Note: the PDK is modified. The flow below ran on IHP SG13G2 with a modified .lib file, in which the cells' delays, pin capacitances and power were randomly rescaled. The results are therefore not those of the original IHP SG13G2. The other PDK files (.lef, .gds, wire RC) are unchanged.

`src/rtl/fifo_arb_pkg.sv`:
```
// Shared types and helpers for the FIFO write-port arbiter.
//   arb_state_t : arbiter FSM states (IDLE, GRANT)
//   STATS_WIDTH : width of each per-requester word counter
//   idx_width() : bits needed to index N requesters (minimum 1)
package fifo_arb_pkg;

  typedef enum logic {
    IDLE  = 1'b0,
    GRANT = 1'b1
  } arb_state_t;

  localparam int STATS_WIDTH = 16;

  function automatic int idx_width(input int n);
    return (n <= 2) ? 1 : $clog2(n);
  endfunction

endpackage

```
`src/rtl/fifo_wr_arbiter_rr_picker.sv`:
```
// Combinational round-robin search over a request vector.
// Kept generic so a read-side scheduler can reuse it.
// Ports:
//   req        in  NUM_REQ  request vector
//   last_owner in  IDX_W    index granted most recently
//   next_idx   out IDX_W    first set request strictly after last_owner (wrapping)
//   found      out 1        at least one request is set
module rr_picker #(
  parameter int NUM_REQ = 4,
  parameter int IDX_W   = 2
) (
  input  logic [NUM_REQ-1:0] req,
  input  logic [IDX_W-1:0]   last_owner,
  output logic [IDX_W-1:0]   next_idx,
  output logic               found
);

  // Each candidate j gets a rotated distance from last_owner+1; the set
  // request with the smallest distance wins. last_owner itself ends up at
  // distance NUM_REQ-1, so it is only picked when it is the sole requester.
  always_comb begin
    int d;
    int best;
    next_idx = '0;
    found    = 1'b0;
    best     = NUM_REQ;
    for (int j = 0; j < NUM_REQ; j++) begin
      d = j - int'(last_owner) - 1;
      if (d < 0) d = d + NUM_REQ;
      if (req[j] && (d < best)) begin
        best     = d;
        next_idx = IDX_W'(j);
        found    = 1'b1;
      end
    end
  end

endmodule

```
`src/rtl/fifo_wr_arbiter.sv`:
```
// Round-robin arbiter sharing one async-FIFO write port among NUM_REQ
// requesters, write-clock domain only. A grant lasts up to MAX_BURST words;
// every handover passes through IDLE, so bursts are separated by one cycle.
// Optional build macro FIFO_ARB_STATS_EN adds per-requester saturating
// 16-bit accepted-word counters on port word_count.
// Ports:
//   clk        in  1                   write-domain clock
//   rst        in  1                   asynchronous active-high reset
//   req        in  NUM_REQ             per-requester word pending
//   req_data   in  NUM_REQ*DATA_WIDTH  flattened words, slice i = requester i
//   full       in  1                   FIFO full (write-domain synchronised)
//   ack        out NUM_REQ             one-hot, word accepted this cycle
//   wr_en      out 1                   FIFO write enable
//   data_in    out DATA_WIDTH          FIFO write data (owner's slice)
//   grant_id   out clog2(NUM_REQ)      current owner index
//   busy       out 1                   high while in GRANT
//   word_count out NUM_REQ*16          (FIFO_ARB_STATS_EN only) accepted words
module fifo_wr_arbiter
  import fifo_arb_pkg::*;
#(
  parameter int NUM_REQ    = 4,
  parameter int DATA_WIDTH = 8,
  parameter int MAX_BURST  = 4
) (
  input  logic                          clk,
  input  logic                          rst,
  input  logic [NUM_REQ-1:0]            req,
  input  logic [NUM_REQ*DATA_WIDTH-1:0] req_data,
  input  logic                          full,
  output logic [NUM_REQ-1:0]            ack,
  output logic                          wr_en,
  output logic [DATA_WIDTH-1:0]         data_in,
  output logic [idx_width(NUM_REQ)-1:0] grant_id,
  output logic                          busy
`ifdef FIFO_ARB_STATS_EN
  ,
  output logic [NUM_REQ*STATS_WIDTH-1:0] word_count
`endif
);

  localparam int IDX_W = idx_width(NUM_REQ);
  localparam int CNT_W = $clog2(MAX_BURST) + 1;

  arb_state_t       state, state_n;
  logic [IDX_W-1:0] grant_n;
  logic [IDX_W-1:0] last_owner, last_n;
  logic [CNT_W-1:0] burst_cnt, cnt_n;
  logic [IDX_W-1:0] pick_idx;
  logic             pick_found;
  logic             owner_req;
  logic             burst_last;

  rr_picker #(
    .NUM_REQ (NUM_REQ),
    .IDX_W   (IDX_W)
  ) u_picker (
    .req        (req),
    .last_owner (last_owner),
    .next_idx   (pick_idx),
    .found      (pick_found)
  );

  // Owner request bit and data slice, selected by grant_id.
  always_comb begin
    owner_req = 1'b0;
    data_in   = '0;
    for (int j = 0; j < NUM_REQ; j++) begin
      if (grant_id == IDX_W'(j)) begin
        owner_req = req[j];
        data_in   = req_data[j*DATA_WIDTH +: DATA_WIDTH];
      end
    end
  end

  // full is used combinationally so a write can never be issued into a full FIFO.
  always_comb begin
    busy  = (state == GRANT);
    wr_en = busy && owner_req && !full;
    ack   = '0;
    for (int j = 0; j < NUM_REQ; j++) begin
      ack[j] = wr_en && (grant_id == IDX_W'(j));
    end
  end

  assign burst_last = (burst_cnt == CNT_W'(MAX_BURST - 1));

  always_comb begin
    state_n = state;
    grant_n = grant_id;
    last_n  = last_owner;
    cnt_n   = burst_cnt;
    unique case (state)
      IDLE: begin
        if (pick_found) begin
          state_n = GRANT;
          grant_n = pick_idx;
          last_n  = pick_idx;
          cnt_n   = '0;
        end
      end
      GRANT: begin
        // A dropped request forfeits the grant; a stall on full just waits.
        if (!owner_req) begin
          state_n = IDLE;
        end else if (wr_en) begin
          cnt_n = burst_cnt + 1'b1;
          if (burst_last) state_n = IDLE;
        end
      end
    endcase
  end

  // last_owner resets to the top index so requester 0 wins first.
  always_ff @(posedge clk or posedge rst) begin
    if (rst) begin
      state      <= IDLE;
      grant_id   <= '0;
      last_owner <= IDX_W'(NUM_REQ - 1);
      burst_cnt  <= '0;
    end else begin
      state      <= state_n;
      grant_id   <= grant_n;
      last_owner <= last_n;
      burst_cnt  <= cnt_n;
    end
  end

`ifdef FIFO_ARB_STATS_EN
  function automatic logic [STATS_WIDTH-1:0] sat_inc(input logic [STATS_WIDTH-1:0] v);
    return (v == {STATS_WIDTH{1'b1}}) ? v : v + 1'b1;
  endfunction

  for (genvar g = 0; g < NUM_REQ; g++) begin : g_stats
    logic [STATS_WIDTH-1:0] cnt;
    always_ff @(posedge clk or posedge rst) begin
      if (rst) begin
        cnt <= '0;
      end else if (ack[g]) begin
        cnt <= sat_inc(cnt);
      end
    end
    assign word_count[g*STATS_WIDTH +: STATS_WIDTH] = cnt;
  end
`endif

endmodule
```
`config.mk`:
```
export PLATFORM = ihp-sg13g2
export DESIGN_NAME = fifo_wr_arbiter
export DESIGN_NICKNAME = d
export VERILOG_FILES = /design/src/rtl/fifo_arb_pkg.sv /design/src/rtl/fifo_wr_arbiter_rr_picker.sv /design/src/rtl/fifo_wr_arbiter.sv
export SDC_FILE = /design/constraint.sdc
export NUM_CORES = 1
export LEC_CHECK = 0
export BUFFER_PORTS_ARGS = -buffer_cell sg13g2_buf_2
export CAP_MARGIN = 30
export CORE_MARGIN = 24
export CORE_UTILIZATION = 25
export CTS_CLUSTER_SIZE = 8
export DETAILED_ROUTE_END_ITERATION = 10
export GPL_TIMING_DRIVEN = 0
export LIB_FILES = /design/modified/sg13g2_stdcell_typ_1p20V_25C.lib
export PLACE_DENSITY_LB_ADDON = 0.08
export SYNTH_ARGS = -nofsm -noshare
export SYNTH_HDL_FRONTEND = slang
export SYNTH_HIERARCHICAL = 1
export SYNTH_SLANG_ARGS = --single-unit
```
`constraint.sdc`:
```
create_clock -name clk -period 1.6 [get_ports clk]
set_clock_uncertainty 0.15 [all_clocks]
set_input_delay 0.32 -clock clk [delete_from_list [all_inputs] [get_ports clk]]
set_output_delay 0.32 -clock clk [all_outputs]
set_load 0.005 [all_outputs]
```
`ihp-sg13g2_excerpts/config.mk`:
```
# From ihp-sg13g2/config.mk (excerpt)
# The design's config.mk overrides what is set with ?=.
export DONT_USE_CELLS += \
sg13g2_lgcp_1 \
sg13g2_sighold \
sg13g2_slgcp_1 \
sg13g2_dfrbp_2
export MIN_ROUTING_LAYER    ?= Metal2
export MAX_ROUTING_LAYER    ?= Metal5
```
`ihp-sg13g2_excerpts/tech.lef`:
```
# From ihp-sg13g2/lef/sg13g2_tech.lef (excerpt)
LAYER Metal1
  TYPE ROUTING ;
  DIRECTION HORIZONTAL ;
  PITCH 0.42 ;
  WIDTH 0.16 ;
END Metal1
LAYER Metal2
  TYPE ROUTING ;
  DIRECTION VERTICAL ;
  PITCH 0.48 ;
  WIDTH 0.20 ;
END Metal2
LAYER Metal3
  TYPE ROUTING ;
  DIRECTION HORIZONTAL ;
  PITCH 0.42 ;
  WIDTH 0.20 ;
END Metal3
LAYER Metal4
  TYPE ROUTING ;
  DIRECTION VERTICAL ;
  PITCH 0.48 ;
  WIDTH 0.20 ;
END Metal4
LAYER Metal5
  TYPE ROUTING ;
  DIRECTION HORIZONTAL ;
  PITCH 0.42 ;
  WIDTH 0.20 ;
END Metal5
# From ihp-sg13g2/lef/sg13g2_stdcell.lef (excerpt)
SITE CoreSite
  CLASS CORE ;
  SIZE 0.48 BY 3.78 ;
END CoreSite
```
`ihp-sg13g2_excerpts/setRC.tcl`:
```
# From ihp-sg13g2/setRC.tcl (excerpt)
# kohm/um and pF/um, for estimates until the routed wires are extracted.
set_layer_rc -layer Metal2 -resistance 2.53519E-03 -capacitance 1.69121E-04
set_layer_rc -layer Metal3 -resistance 1.54329E-03 -capacitance 1.82832E-04
set_layer_rc -layer Metal4 -resistance 6.31424E-04 -capacitance 1.66454E-04
set_layer_rc -layer Metal5 -resistance 6.84051E-04 -capacitance 8.57431E-05
set_wire_rc -signal -resistance 2.07259E-03 -capacitance 1.73072E-04
set_wire_rc -clock -resistance 2.48603E-03 -capacitance 1.44812E-04
```
`ihp-sg13g2_excerpts/modified/cells.lib`:
```
/* Modified .lib (not the original IHP SG13G2 values) */
/* An excerpt, not the whole library; the values are the modified ones that the flow read. It holds,
   for a selection of cell families, the type with the most total area after synthesis (run 1). Some
   cells of the worst setup path after layout (run 1) are included. Some of that path's arcs have
   their delay table, with only the index points near the path's slews and loads. Further tables are
   examples, with their first few index points only. Everything else is left out. */
/* /design/modified/sg13g2_stdcell_typ_1p20V_25C.lib (modified) */
library (sg13g2_stdcell_typ_1p20V_25C) {
  delay_model : table_lookup;
  capacitive_load_unit (1,pf);
  leakage_power_unit : "1pW";
  time_unit : "1ns";
  voltage_unit : "1V";
  nom_voltage : 1.2;
  power_lut_template (POWER_7x7ds1) {
    variable_1 : input_transition_time;
    variable_2 : total_output_net_capacitance;
  }
  lu_table_template (TIMING_DELAY_7x7ds1) {
    variable_1 : input_net_transition;
    variable_2 : total_output_net_capacitance;
  }
  power_lut_template (passive_POWER_7x1ds1) {
    variable_1 : input_transition_time;
  }
  cell (sg13g2_a21o_1) {
    area : 12.7008;
    cell_leakage_power : 129.803;
    pin (X) {
      direction : "output";
      function : "((A1*A2)+B1)";
      timing () {
        related_pin : "A1";
        timing_sense : positive_unate;
        timing_type : combinational;
        cell_rise (TIMING_DELAY_7x7ds1) {
          index_1 ("0.0186, 0.0966, 0.174");
          index_2 ("0.001, 0.0234, 0.039");
          values ( \
            "0.102576, 0.192354, 0.248251", \
            "0.148137, 0.238073, 0.293943", \
            "0.180425, 0.271788, 0.327701" \
          );
        }
      }
    }
    pin (A1) {
      direction : "input";
      capacitance : 0.00263605;
      rise_capacitance : 0.00262868;
      fall_capacitance : 0.00264343;
    }
    pin (A2) {
      direction : "input";
      capacitance : 0.00272312;
      rise_capacitance : 0.00276585;
      fall_capacitance : 0.00268038;
    }
    pin (B1) {
      direction : "input";
      capacitance : 0.00255268;
      rise_capacitance : 0.00261508;
      fall_capacitance : 0.00249029;
    }
  }
  cell (sg13g2_and4_1) {
    area : 14.5152;
    cell_leakage_power : 161.024;
    pin (X) {
      direction : "output";
      function : "(A*B*C*D)";
      timing () {
        related_pin : "B";
        timing_sense : positive_unate;
        timing_type : combinational;
        cell_rise (TIMING_DELAY_7x7ds1) {
          index_1 ("0.0186, 0.0966, 0.174");
          index_2 ("0.001, 0.0234, 0.039");
          values ( \
            "0.14672, 0.242417, 0.294127", \
            "0.180603, 0.276627, 0.32888", \
            "0.207644, 0.305348, 0.357814" \
          );
        }
      }
    }
    pin (A) {
      direction : "input";
      capacitance : 0.002038;
      rise_capacitance : 0.0020265;
      fall_capacitance : 0.0020495;
    }
    pin (B) {
      direction : "input";
      capacitance : 0.00214638;
      rise_capacitance : 0.00217602;
      fall_capacitance : 0.00211673;
    }
    pin (C) {
      direction : "input";
      capacitance : 0.00214242;
      rise_capacitance : 0.00218007;
      fall_capacitance : 0.00210477;
    }
    pin (D) {
      direction : "input";
      capacitance : 0.00214927;
      rise_capacitance : 0.00219504;
      fall_capacitance : 0.00210349;
    }
  }
  cell (sg13g2_buf_1) {
    area : 7.2576;
    pin (X) {
      direction : "output";
      function : "A";
      timing () {
        related_pin : "A";
        timing_sense : positive_unate;
        timing_type : combinational;
        cell_rise (TIMING_DELAY_7x7ds1) {
          index_1 ("0.0186, 0.0966");
          index_2 ("0.001, 0.0234, 0.039, 0.0648");
          values ( \
            "0.057653, 0.133765, 0.184314, 0.26775", \
            "0.0962502, 0.173104, 0.223735, 0.30704" \
          );
        }
      }
    }
    pin (A) {
      direction : "input";
      capacitance : 0.00196915;
      rise_capacitance : 0.00199468;
      fall_capacitance : 0.00194362;
    }
  }
  cell (sg13g2_buf_2) {
    area : 9.072;
    pin (X) {
      direction : "output";
      function : "A";
      timing () {
        related_pin : "A";
        timing_sense : positive_unate;
        timing_type : combinational;
        cell_rise (TIMING_DELAY_7x7ds1) {
          index_1 ("0.0186, 0.0966, 0.174");
          index_2 ("0.001, 0.0468, 0.078");
          values ( \
            "0.0650392, 0.146394, 0.197162", \
            "0.10847, 0.191079, 0.24179", \
            "0.13657, 0.220898, 0.271687" \
          );
        }
      }
    }
    pin (A) {
      direction : "input";
      capacitance : 0.00227876;
      rise_capacitance : 0.00231681;
      fall_capacitance : 0.0022407;
    }
  }
  cell (sg13g2_buf_8) {
    area : 23.5872;
    cell_leakage_power : 429.468;
    pin (X) {
      direction : "output";
      function : "A";
    }
    pin (A) {
      direction : "input";
      capacitance : 0.00745223;
      rise_capacitance : 0.0075767;
      fall_capacitance : 0.00732777;
    }
  }
  cell (sg13g2_dfrbpq_1) {
    area : 48.9888;
    cell_leakage_power : 495.201;
    pin (Q) {
      direction : "output";
      function : "IQ";
      timing () {
        related_pin : "CLK";
        timing_sense : non_unate;
        timing_type : rising_edge;
        cell_rise (TIMING_DELAY_7x7ds1) {
          index_1 ("0.0186, 0.0966");
          index_2 ("0.001, 0.0234");
          values ( \
            "0.207895, 0.294669", \
            "0.257864, 0.345404" \
          );
        }
      }
    }
    pin (CLK) {
      direction : "input";
      capacitance : 0.00288047;
      rise_capacitance : 0.00308812;
      fall_capacitance : 0.0026382;
      internal_power () {
        rise_power (passive_POWER_7x1ds1) {
          index_1 ("0.0186, 0.0966");
          values ( \
            "0.00718042, 0.00692933" \
          );
        }
      }
    }
    pin (D) {
      direction : "input";
      capacitance : 0.0014764;
      rise_capacitance : 0.00146591;
      fall_capacitance : 0.00148691;
    }
    pin (RESET_B) {
      direction : "input";
      capacitance : 0.00529013;
      rise_capacitance : 0.00530045;
      fall_capacitance : 0.00528152;
    }
    ff (IQ,IQN) {
      clear : "RESET_B'";
      clocked_on : "CLK";
      next_state : "D";
    }
  }
  cell (sg13g2_inv_1) {
    area : 5.4432;
    cell_leakage_power : 49.1425;
    pin (Y) {
      direction : "output";
      function : "!(A)";
      timing () {
        related_pin : "A";
        timing_sense : negative_unate;
        timing_type : combinational;
        cell_rise (TIMING_DELAY_7x7ds1) {
          index_1 ("0.0186, 0.0966, 0.174");
          index_2 ("0.001, 0.0234, 0.039");
          values ( \
            "0.0152179, 0.0628237, 0.0948214", \
            "0.0294767, 0.0942605, 0.127533", \
            "0.0365999, 0.119162, 0.156315" \
          );
        }
      }
    }
    pin (A) {
      direction : "input";
      capacitance : 0.0028101;
      rise_capacitance : 0.00286082;
      fall_capacitance : 0.0027594;
    }
  }
  cell (sg13g2_mux4_1) {
    area : 38.1024;
    cell_leakage_power : 297.584;
    pin (X) {
      direction : "output";
      function : "(A0*(!S0*!S1))+(A1*(S0*!S1))+(A2*(!S0*S1))+(A3*(S0*S1))";
      timing () {
        related_pin : "A0";
        timing_sense : positive_unate;
        timing_type : combinational;
        cell_rise (TIMING_DELAY_7x7ds1) {
          index_1 ("0.0186, 0.0966");
          index_2 ("0.001, 0.0234, 0.039");
          values ( \
            "0.123744, 0.195458, 0.235928", \
            "0.153401, 0.225237, 0.265722" \
          );
        }
      }
      internal_power () {
        related_pin : "S1";
        rise_power (POWER_7x7ds1) {
          index_1 ("0.0186, 0.0966, 0.174");
          index_2 ("0.001, 0.0234, 0.039");
          values ( \
            "0.00453625, 0.00471876, 0.00474664", \
            "0.00471522, 0.00493628, 0.0049508", \
            "0.00488111, 0.00504831, 0.00509223" \
          );
        }
      }
    }
    pin (A0) {
      direction : "input";
      capacitance : 0.00228157;
      rise_capacitance : 0.00231722;
      fall_capacitance : 0.00224591;
    }
    pin (A1) {
      direction : "input";
      capacitance : 0.00226299;
      rise_capacitance : 0.00229645;
      fall_capacitance : 0.00222953;
    }
    pin (A2) {
      direction : "input";
      capacitance : 0.00228046;
      rise_capacitance : 0.0023147;
      fall_capacitance : 0.00224623;
    }
    pin (A3) {
      direction : "input";
      capacitance : 0.0023311;
      rise_capacitance : 0.00236438;
      fall_capacitance : 0.00229782;
    }
    pin (S0) {
      direction : "input";
      capacitance : 0.006764;
      rise_capacitance : 0.00806114;
      fall_capacitance : 0.00546686;
    }
    pin (S1) {
      direction : "input";
      capacitance : 0.0041148;
      rise_capacitance : 0.00416011;
      fall_capacitance : 0.0040695;
    }
  }
  cell (sg13g2_nand3_1) {
    area : 9.072;
    cell_leakage_power : 68.876;
    pin (Y) {
      direction : "output";
      function : "!(A*B*C)";
      timing () {
        related_pin : "A";
        timing_sense : negative_unate;
        timing_type : combinational;
        cell_rise (TIMING_DELAY_7x7ds1) {
          index_1 ("0.0186, 0.0966, 0.174");
          index_2 ("0.001, 0.0234, 0.039");
          values ( \
            "0.0187016, 0.0652527, 0.096817", \
            "0.0359848, 0.0966286, 0.129208", \
            "0.044561, 0.121562, 0.157895" \
          );
        }
      }
    }
    pin (A) {
      direction : "input";
      capacitance : 0.0024766;
      rise_capacitance : 0.00250754;
      fall_capacitance : 0.00244567;
    }
    pin (B) {
      direction : "input";
      capacitance : 0.00258816;
      rise_capacitance : 0.00267882;
      fall_capacitance : 0.0024975;
    }
    pin (C) {
      direction : "input";
      capacitance : 0.00256209;
      rise_capacitance : 0.00266621;
      fall_capacitance : 0.00245796;
    }
  }
  cell (sg13g2_nor2_1) {
    area : 7.2576;
    cell_leakage_power : 58.8757;
    pin (Y) {
      direction : "output";
      function : "!(A+B)";
      timing () {
        related_pin : "A";
        timing_sense : negative_unate;
        timing_type : combinational;
        cell_rise (TIMING_DELAY_7x7ds1) {
          index_1 ("0.0186, 0.0966");
          index_2 ("0.001, 0.0234, 0.039");
          values ( \
            "0.0335583, 0.138334, 0.210157", \
            "0.0524885, 0.163232, 0.235297" \
          );
        }
      }
      internal_power () {
        related_pin : "B";
        rise_power (POWER_7x7ds1) {
          index_1 ("0.0186, 0.0966, 0.174");
          index_2 ("0.001, 0.0234");
          values ( \
            "0.00178203, 0.00211535", \
            "0.00171549, 0.00191327", \
            "0.00183842, 0.00189563" \
          );
        }
      }
    }
    pin (A) {
      direction : "input";
      capacitance : 0.00218929;
      rise_capacitance : 0.00216877;
      fall_capacitance : 0.00220981;
    }
    pin (B) {
      direction : "input";
      capacitance : 0.00210172;
      rise_capacitance : 0.00215479;
      fall_capacitance : 0.00204864;
    }
  }
  cell (sg13g2_o21ai_1) {
    area : 9.072;
    cell_leakage_power : 115.242;
    pin (Y) {
      direction : "output";
      function : "!((A1+A2)*B1)";
      timing () {
        related_pin : "A1";
        timing_sense : negative_unate;
        timing_type : combinational;
        cell_rise (TIMING_DELAY_7x7ds1) {
          index_1 ("0.0186, 0.0966, 0.174");
          index_2 ("0.001, 0.0234, 0.039");
          values ( \
            "0.0601573, 0.201264, 0.297886", \
            "0.0858135, 0.230429, 0.327305", \
            "0.102496, 0.255389, 0.352619" \
          );
        }
      }
    }
    pin (A1) {
      direction : "input";
      capacitance : 0.00232637;
      rise_capacitance : 0.00239028;
      fall_capacitance : 0.00226245;
    }
    pin (A2) {
      direction : "input";
      capacitance : 0.00230501;
      rise_capacitance : 0.002434;
      fall_capacitance : 0.00217603;
    }
    pin (B1) {
      direction : "input";
      capacitance : 0.00221464;
      rise_capacitance : 0.00227674;
      fall_capacitance : 0.00215255;
    }
  }
  cell (sg13g2_or3_1) {
    area : 12.7008;
    cell_leakage_power : 119.485;
    pin (X) {
      direction : "output";
      function : "(A+B+C)";
      timing () {
        related_pin : "A";
        timing_sense : positive_unate;
        timing_type : combinational;
        cell_rise (TIMING_DELAY_7x7ds1) {
          index_1 ("0.0186, 0.0966");
          index_2 ("0.001, 0.0234");
          values ( \
            "0.0619741, 0.126909", \
            "0.101224, 0.166538" \
          );
        }
      }
    }
    pin (A) {
      direction : "input";
      capacitance : 0.00194567;
      rise_capacitance : 0.00195361;
      fall_capacitance : 0.00193775;
    }
    pin (B) {
      direction : "input";
      capacitance : 0.00189572;
      rise_capacitance : 0.00192328;
      fall_capacitance : 0.00186816;
    }
    pin (C) {
      direction : "input";
      capacitance : 0.00180231;
      rise_capacitance : 0.00187454;
      fall_capacitance : 0.00173009;
    }
  }
}
```
(results with the modified .lib)
== Word level (Yosys, flattened, before mapping) ==
Index checks and enable logic that the tools add are counted.
Widths: inputs -> output; s select.
Word-level totals
  register bits after elaboration: 8
  input port bits: 39
  output and inout port bits: 16
  logic and storage cells: 78
Cells by class
  add/subtract/negate cells: 13
  order comparisons: 8
  equality and inequality tests: 7
  mux-type cells: 31
  bitwise gates (word level): 1
  reductions and logical operators: 14
Operators by type and width (count)
  $mux 32: 7
  $add 32x4->32 const B: 4
  $lt 32x1->1 const B: 4
  $sub 32x2->32 const B: 4
  $lt 32x32->1: 3
  $lt 32x4->1 const B: 1
  $mux 8: 4
  $mux 1: 13
  $logic_and 1x1->1: 10
  $mux 3: 3
  $pmux 3 s2: 1
  $sub 1x2->3 const A: 2
  $sub 2x2->3 const A: 2
  $eq 2x2->1 const B: 2
  $mux 2: 2
  $ne 2x2->1 const B: 2
  $add 3x1->3 const B: 1
  $eq 3x2->1 const B: 1
  $reduce_and 3->1: 1
  $eq 2x1->1 const B: 1
  $logic_not 2->1: 1
  $ne 2x1->1 const B: 1
  $pmux 1 s2: 1
  $reduce_and 2->1: 1
  2 further kinds: 2

== Longest topological paths before layout ==
Gate-level depths: netlist (run 1).
  word-level depth: 18
  gate-level depth with buffers: 6
  gate-level depth less buffers: 6

== Hierarchy ==
Netlist (run 1), hierarchy kept.
Modules (own cells, without submodules)
  fifo_wr_arbiter: times used 1, cells an instance 61, area an instance 1152.1 sq um, seq. area each 391.9 sq um
  rr_picker: times used 1, cells an instance 15, area an instance 139.7 sq um, seq. area each 0.0 sq um

== Worst setup path after synthesis (run 1) ==
No wires, ideal clock.
  path kind: reg-to-output
  from: register grant_id[0]
  to: output data_in[0]
  arrival time: 829 ps
  required time: 1130 ps
  slack: 301 ps
  stages on the path, launching flop included: 4
  path buffers: 2
  path through: dfrbpq_1 -> buf_8 -> buf_1 -> mux4_1
Between the ends
  word-level cells in the longest chain between the ends: 5
  elaborated cells on any way between the ends: 8
  classes of those cells: eq/ne (3); mux (4); reduce/logical (1)
RTL lines
  start: declaration: RTL line fifo_wr_arbiter.sv:33  | output logic [idx_width(NUM_REQ)-1:0] grant_id,
  start signal: assignment: RTL line fifo_wr_arbiter.sv:122  | grant_id <= grant_n;
  $logic_not 2->1: RTL line fifo_wr_arbiter.sv:68  | if (grant_id == IDX_W'(j)) begin
  $mux 8 (3 in a row): RTL line fifo_wr_arbiter.sv:68
  $mux 8 (*): RTL line fifo_wr_arbiter.sv:68
  end: declaration: RTL line fifo_wr_arbiter.sv:32  | output logic [DATA_WIDTH-1:0] data_in,
Every way passes the cells marked *; elsewhere a longest branch is shown, timed or not.

== Final worst setup path (run 1) ==
  from: register state, in the netlist busy
  to: output ack[0]
Between the ends
  word-level cells in the longest chain between the ends: 3
RTL lines
  start: declaration: RTL line fifo_wr_arbiter.sv:44  | arb_state_t state, state_n;
  start signal: assignment: RTL line fifo_wr_arbiter.sv:121  | state <= state_n;
  $logic_and 1x1->1 (2 in a row): RTL line fifo_wr_arbiter.sv:78  | wr_en = busy && owner_req && !full;
  $logic_and 1x1->1: RTL line fifo_wr_arbiter.sv:81  | ack[j] = wr_en && (grant_id == IDX_W'(j));
  end: declaration: RTL line fifo_wr_arbiter.sv:30  | output logic [NUM_REQ-1:0] ack,
Every way passes these cells.

== Cells and area after synthesis (run 1), for the excerpt's cell types ==
Instances and area
  dfrbpq_1: count 8, total area 391.9 sq um
  mux4_1: count 8, total area 304.8 sq um
  nor2_1: count 9, total area 65.3 sq um
  nand3_1: count 7, total area 63.5 sq um
  o21ai_1: count 5, total area 45.4 sq um
  a21o_1: count 3, total area 38.1 sq um
  and4_1: count 2, total area 29.0 sq um
  inv_1: count 5, total area 27.2 sq um
  or3_1: count 2, total area 25.4 sq um
  buf_8: count 1, total area 23.6 sq um
  buf_1: count 3, total area 21.8 sq um
  other types (9): count 23, total area 255.8 sq um
  all cells: count 76, total area 1291.8 sq um

== Worst setup path after layout (run 1), arc by arc ==
Loads are pin plus wire capacitance. Wire resistance can move a delay away from a plain table lookup.
Launch
  path kind: reg-to-output
  clock arrival at the launching flip-flop: 0.1874 ns
Arcs
  dfrbpq_1: timing arc CLK to Q, transitions rise to rise, input wire delay 0.0000 ns, input slew 0.0404 ns, output load 0.0073 pF, cell delay 0.2464 ns
  buf_1: timing arc A to X, transitions rise to rise, input wire delay 0.0000 ns, input slew 0.0532 ns, output load 0.0074 pF, cell delay 0.0967 ns
  buf_1: timing arc A to X, transitions rise to rise, input wire delay 0.0000 ns, input slew 0.0464 ns, output load 0.0323 pF, cell delay 0.1762 ns
  and4_1: timing arc B to X, transitions rise to rise, input wire delay 0.0008 ns, input slew 0.1593 ns, output load 0.0049 pF, cell delay 0.2196 ns
  buf_2: timing arc A to X, transitions rise to rise, input wire delay 0.0000 ns, input slew 0.0540 ns, output load 0.0107 pF, cell delay 0.1021 ns
End of the path
  arrival time: 1.0296 ns
  required time: 1.1300 ns
  slack: 0.1004 ns

(results with the modified .lib)
==> results.py, run 1 <==
metrics = {
    "outcome": {
        "status": "completed",
    },
    "route": {
        "metal4_length_um": 14,
        "antenna_left": 0,
        "drc_errors": 0,
        "first_pass_iters": 4,
        "wl_metal3_mm": 1.91,
        "wl_per_cell_um": 30.8,
        "top_layer_used": "Metal4",
        "via_per_inst": 5.61,
        "drt_iter0_markers": 61,
        "wl_metal2_mm": 2.24,
        "wl_mm": 4.16,
        "vias": 758,
    },
    "hold_path": {
        "whs_path_depth": 2,
        "holdPathEnd": "last_owner[1]$_DFFE_PP1P_",
        "hp-start": "last_owner[1]$_DFFE_PP1P_",
        "min_path_type": "flip-flop to flip-flop",
    },
    "global_route": {
        "overflow": 0,
        "grt_pass1_vias": 813,
        "grt_use_total_pct": 4.07,
        "grt_max_degree": 9,
        "antenna_found_initial": 0,
        "grt_pass1_wl_mm": 6.20,
    },
    "cts": {
        "cts.sinks": 8,
        "h-tree-depth": 1,
        "numCtsBuffers": 3,
        "clockBufferDepth": 2,
        "cts_tree": "done",
        "cts-root-buf": "buf_4",
        "path_clk_slew_ns": 0.04,
        "clk_latency_ns": 0.19,
    },
    "placed_design": {
        "place_area_um2": 1800,
        "port_buffers": 54,
        "gp_congestion": 0.621,
        "dpl.hpwl_mm": 3.74,
    },
    "synth": {
        "yosysTopAreaCell": "dfrbpq_1",
        "ys_ff_latch": 8,
        "synth_ff_type": "dfrbpq_1",
        "synth.net_count": 115,
        "yosys_warnings": 4,
        "seq_area_frac_synth_pct": 30.3,
        "synth_cell_types": 20,
        "synth.top_cell.area_share_pct": 30.3,
        "netlist_instances": 76,
        "syn_area_per_cell_um2": 17.0,
        "syn_area_um2": 1290,
        "synth_area_leaders": "dfrbpq_1 (30%), mux4_1 (24%), mux2_1 (7.0%), nor2_1 (5.1%), nand3_1 (4.9%)",
    },
    "layout": {
        "area_growth_syn_to_layout_pct": 44.9,
        "final_common_cell": "buf_2",
        "drive_gt1_share_pct": 45.2,
        "nNetsFinal": 176,
        "mostFrequentLayoutCells": "buf_2 (54), nor2_1 (9), mux4_1 (8), dfrbpq_1 (8), nand3_1 (7)",
        "diodes": 0,
        "fin_area_um2": 1870,
    },
    "setup_path": {
        "critPathMaxFanout": 8,
        "r2r-end": "burst_cnt[0]$_DFFE_PP0P_",
        "arrival_ns": 1.03,
        "r2r_start": "grant_id[0]$_DFFE_PP0P_",
        "end_kind": "primary output",
        "critPathLaunchType": "flip-flop",
        "reg2reg_depth": 6,
        "critPathKind": "flip-flop to primary output",
        "r2r_setup_slack_ns": 0.21,
        "required_ns": 1.13,
    },
    "timing": {
        "max_slew.worst_pin.slew_ns": 0.176,
        "drv_slew": 0,
        "whs_ns": 0.200,
        "fin_crit_sh_pct": 93.7,
        "fanout_violations": 0,
        "relSlewSlack_pct": 93.0,
        "grt_setup_unrepaired": "false",
        "max_freq_ghz": 0.667,
        "final.min_clock_period_ns": 1.50,
        "finalSetupViolCount": 0,
        "hold_viol": 0,
    },
    "floorplanning": {
        "ios": 55,
        "num_rows": 18,
        "design.core.area_um2": 4870,
        "die_height_um": 120,
        "start_util_pct": 26.5,
        "dieArea_um2": 14400,
        "tap_cells": 0,
        "die_x_um": 120,
    },
    "pwr": {
        "irDropWorstVdd_mv": 2.10,
        "leakagePower_nw": 191,
        "p_per_area_nw_per_um2": 522,
    },
    "job": {
        "cap_violations": 0,
    },
}
[power by group]
group,total [mW],internal (mW),switching [mW]
Sequential,0.294,0.253,0.0417
Combinational,0.592,0.317,0.275
Clock,0.0909,0.0486,0.0422
[Yosys cell counts (all sizes together) (3+ instances only)]
library cell,count
inv,5
nor2,9
mux4,8
mux2,5
nand2,6
nor3,3
buf,4
o21ai,5
dfrbpq,8
a21o,3
nand3,7
nor2b,3
[layer usage]
layer   global-route usage, %  up-vias
Metal1                      -      416
Metal2                   10.1      334
Metal5                      0        -
Metal4                      0        0
Metal3                   6.64        8
[worst max path at each step]
stage	slack, ns	endpoint	from
finish	0.10	ack[0]	busy$_DFF_PP0_
global route	0.002	ack[3]	busy$_DFF_PP0_
CTS	0.04	data_in[6]	grant_id[1]$_DFFE_PP0P_
detailed placement	-0.05	data_in[3]	grant_id[0]$_DFFE_PP0P_
global placement	0.08	data_in[1]	grant_id[0]$_DFFE_PP0P_
floorplan	0.30	data_in[0]	grant_id[0]$_DFFE_PP0P_
[sequential cells by signal (all words and copies together), names as in the netlist]
signal and flops:
busy 1, last_owner 2, grant_id 2, burst_cnt 3
[cell families after synthesis]
family / after synthesis / share of synthesized area, %
flops: 8 / 30.3
buf+inv: 9 / 5.62
compound gates: 10 / 8.00
mux: 13 / 30.6
simple gates: 36 / 25.4
[area by class of cell]
cell class                      instances  area [um2]
Fill cell                             313        2990
Multi-Input combinational cell         59         827
Timing Repair Buffer                   58         552
Sequential cell                         8         392
Clock buffer                            3        43.5
Buffer                                  2        30.8
Inverter                                5        27.2
[critical path: stages (launching register included)]
cell      delay, ns
dfrbpq_1       0.25
buf_1          0.10
buf_1          0.18
and4_1         0.22
buf_2          0.10
[timing repair]
action | CTS | global route
setup buffers | 1 | 0
resized for setup | 6 | 0
hold buffers | 0 | 0
setup endpoints to repair | 10 | 3
pin swaps | 1 | 0
[per-stage QoR]
step | setup slack (ns) | utilization, % | std cells | power [mW] | setup TNS, ns
6_report | 0.100 | 38.5 | 135 | 0.978 | 0
5_1_grt | 0.00230 | 38.5 | 135 | 1.08 | 0
4_1_cts | 0.0431 | 38.6 | 136 | 1.00 | 0
3_5_place_dp | -0.0451 | 37.1 | 133 | 0.878 | -0.161
3_3_place_gp | 0.0786 | 36.6 | 130 | 0.858 | 0
2_1_floorplan | 0.301 | - | 76 | 0.647 | 0
Power figures use the tool's default switching activity.
==> run 2: changes to the inputs <==
--- a/config.mk
+++ b/config.mk
@@ -7,6 +7,8 @@
 export LEC_CHECK = 0
 export BUFFER_PORTS_ARGS = -buffer_cell sg13g2_buf_2
 export CAP_MARGIN = 30
+export CELL_PAD_IN_SITES_DETAIL_PLACEMENT = 1
+export CELL_PAD_IN_SITES_GLOBAL_PLACEMENT = 2
 export CORE_MARGIN = 24
 export CORE_UTILIZATION = 25
 export CTS_CLUSTER_SIZE = 8
==> constraint.sdc (replaced) <==
create_clock -name clk -period 1.6 [get_ports clk]
set_clock_uncertainty 0.15 [all_clocks]
set_input_delay 0.4 -clock clk [delete_from_list [all_inputs] [get_ports clk]]
set_output_delay 0.4 -clock clk [all_outputs]
set_load 0.005 [all_outputs]
(results with the modified .lib)
==> run 2 against run 1 <==
Effect of this change:
- global-route usage rose by 0.32 points
- worst setup slack got worse by 0.039 ns
- core utilization rose by 1.5 points
- count of clock-buffer cells in the layout did not move
- die area did not move
- fmax fell by 2.5%
- sequential power rose by 4%
- non-clock buffer count rose by 6
- critical endpoint is now data_in[1]
==> results.py, run 2 (synthesis gave the netlist of run 1 again) <==
metrics = {
    "cts": {
        "clk_latency_ns": 0.19,
        "path_clk_slew_ns": 0.04,
        "numCtsBuffers": 3,
        "h-tree-depth": 1,
        "cts-root-buf": "buf_4",
        "cts.sinks": 8,
        "cts_tree": "done",
        "cts_hold_buf": 0,
        "clockBufferDepth": 2,
    },
    "placed_design": {
        "dpl_worst_slack_ns": -0.101,
        "dpl.hpwl_mm": 4.05,
        "port_buffers": 54,
        "gp_congestion": 0.598,
    },
    "setup_path": {
        "required_ns": 1.05,
        "arrival_ns": 0.99,
        "critPathKind": "flip-flop to primary output",
        "cp_slowest_cell": "dfrbpq_2",
        "crit_path_max_incr_delay_ns": 0.30,
        "r2r_setup_slack_ns": 0.17,
        "end_kind": "primary output",
        "critPathMaxFanout": 8,
        "critPathLaunchType": "flip-flop",
        "cp_cell_sequence": "buf_8, buf_16, mux4_1, buf_2",
    },
    "layout": {
        "mostFrequentLayoutCells": "buf_2 (55), buf_1 (8), nor2_1 (8), mux4_1 (8), nand3_1 (7)",
        "nFillCells": 365,
        "nNetsFinal": 182,
        "largestRegisters": "burst_cnt (3), grant_id (2), last_owner (2)",
        "final_common_cell": "buf_2",
        "largest_register_ffs": 3,
        "area_growth_syn_to_layout_pct": 50.7,
        "fin_util_pct": 40.0,
        "drive_gt1_share_pct": 46.1,
        "regMostFlops": "burst_cnt",
        "diodes": 0,
    },
    "route": {
        "wl_mm": 4.55,
        "wl_per_cell_um": 32.3,
        "first_pass_iters": 4,
        "drc_errors": 0,
        "antenna_left": 0,
        "vias": 804,
        "drt_iter0_markers": 37,
        "via_per_inst": 5.70,
    },
    "hold_path": {
        "min_path_type": "flip-flop to flip-flop",
    },
    "pwr": {
        "total_power_mw": 1.03,
        "irDropWorstVdd_mv": 2.54,
        "p_per_area_nw_per_um2": 529,
        "leakagePower_nw": 172,
    },
    "timing": {
        "max_freq_ghz": 0.650,
        "fanout_violations": 0,
        "fin_crit_sh_pct": 96.1,
        "finalSetupViolCount": 0,
        "final.min_clock_period_ns": 1.54,
        "hold_viol": 0,
        "max_slew.worst_pin.slew_ns": 0.168,
        "relSlewSlack_pct": 93.3,
        "fin_ws_ns": 0.0617,
        "drv_slew": 0,
        "grt_setup_unrepaired": "false",
    },
    "floorplanning": {
        "start_util_pct": 26.5,
        "design.core.area_um2": 4870,
        "ios": 55,
        "die_x_um": 120,
        "dieArea_um2": 14400,
        "die_height_um": 120,
        "tap_cells": 0,
        "num_rows": 18,
    },
    "global_route": {
        "grt_pass1_wl_mm": 6.77,
        "overflow": 0,
        "antenna_found_initial": 0,
        "grt_max_degree": 9,
        "grt_use_total_pct": 4.39,
        "grt_pass1_vias": 896,
    },
    "job": {
        "cap_violations": 0,
    },
    "outcome": {
        "status": "completed",
    },
}
-- run 2: routing by layer --
layer	share of wire [%]	vias up	wire length, um	global-route usage, %
Metal5	0	-	0	0
Metal4	0.48	0	22	0
Metal3	42	8	1920	6.59
Metal2	57	370	2610	11.6
Metal1	-	426	-	-
-- run 2: worst max-delay path, delay by kind of cell (launching register included) --
| family | cells | cell delay [ns] |
|---|---|---|
| buf+inv | 3 | 0.30 |
| flops | 1 | 0.30 |
| mux | 1 | 0.19 |
-- run 2: worst paths after layout --
kind | end | startpoint | cells after the start
max reg2reg | burst_cnt[0]$_DFFE_PP0P_ | grant_id[0]$_DFFE_PP0P_ | 6
min | last_owner[1]$_DFFE_PP1P_ | last_owner[1]$_DFFE_PP1P_ | 2
max | data_in[1] | grant_id[0]$_DFFE_PP0P_ | 4
max in group asynchronous | burst_cnt[2]$_DFFE_PP0P_ | rst | 2
min reg2reg | last_owner[1]$_DFFE_PP1P_ | last_owner[1]$_DFFE_PP1P_ | 2
min in group asynchronous | grant_id[0]$_DFFE_PP0P_ | rst | 2
-- run 2: where the power goes --
group	internal [mW]	switching (mW)
clock	0.0486	0.0448
combinational	0.347	0.282
sequential	0.256	0.0512
-- run 2: repair_timing --
action                                  in CTS  in global routing
endpoints found under the setup margin       9                  9
setup buffers                                3                  4
gates cloned                                 0                  0
gates resized for setup                     11                  3
pin swaps                                    1                  2
-- run 2: stage by stage --
| stage | TNS (ns) | hold WS, ns | std cells | cell area, um2 |
|---|---|---|---|---|
| 2_1_floorplan | 0 | 0.160 | 76 | 1290 |
| 3_3_place_gp | -0.00787 | 0.179 | 130 | 1780 |
| 3_5_place_dp | -0.436 | 0.200 | 133 | 1800 |
| 4_1_cts | 0 | 0.217 | 138 | 1930 |
| 5_1_grt | 0 | 0.241 | 141 | 1950 |
| 6_report | 0 | 0.207 | 141 | 1950 |
-- run 2: cell type report --
type	count	area (um2)	share of cell area, %
inverters	5	27.2	1.40
flip-flops and latches	8	396	20.3
plain buffers	2	30.8	1.58
repair buffers	64	619	31.8
clock buffers	3	43.5	2.24
multi-input cells	59	831	42.7
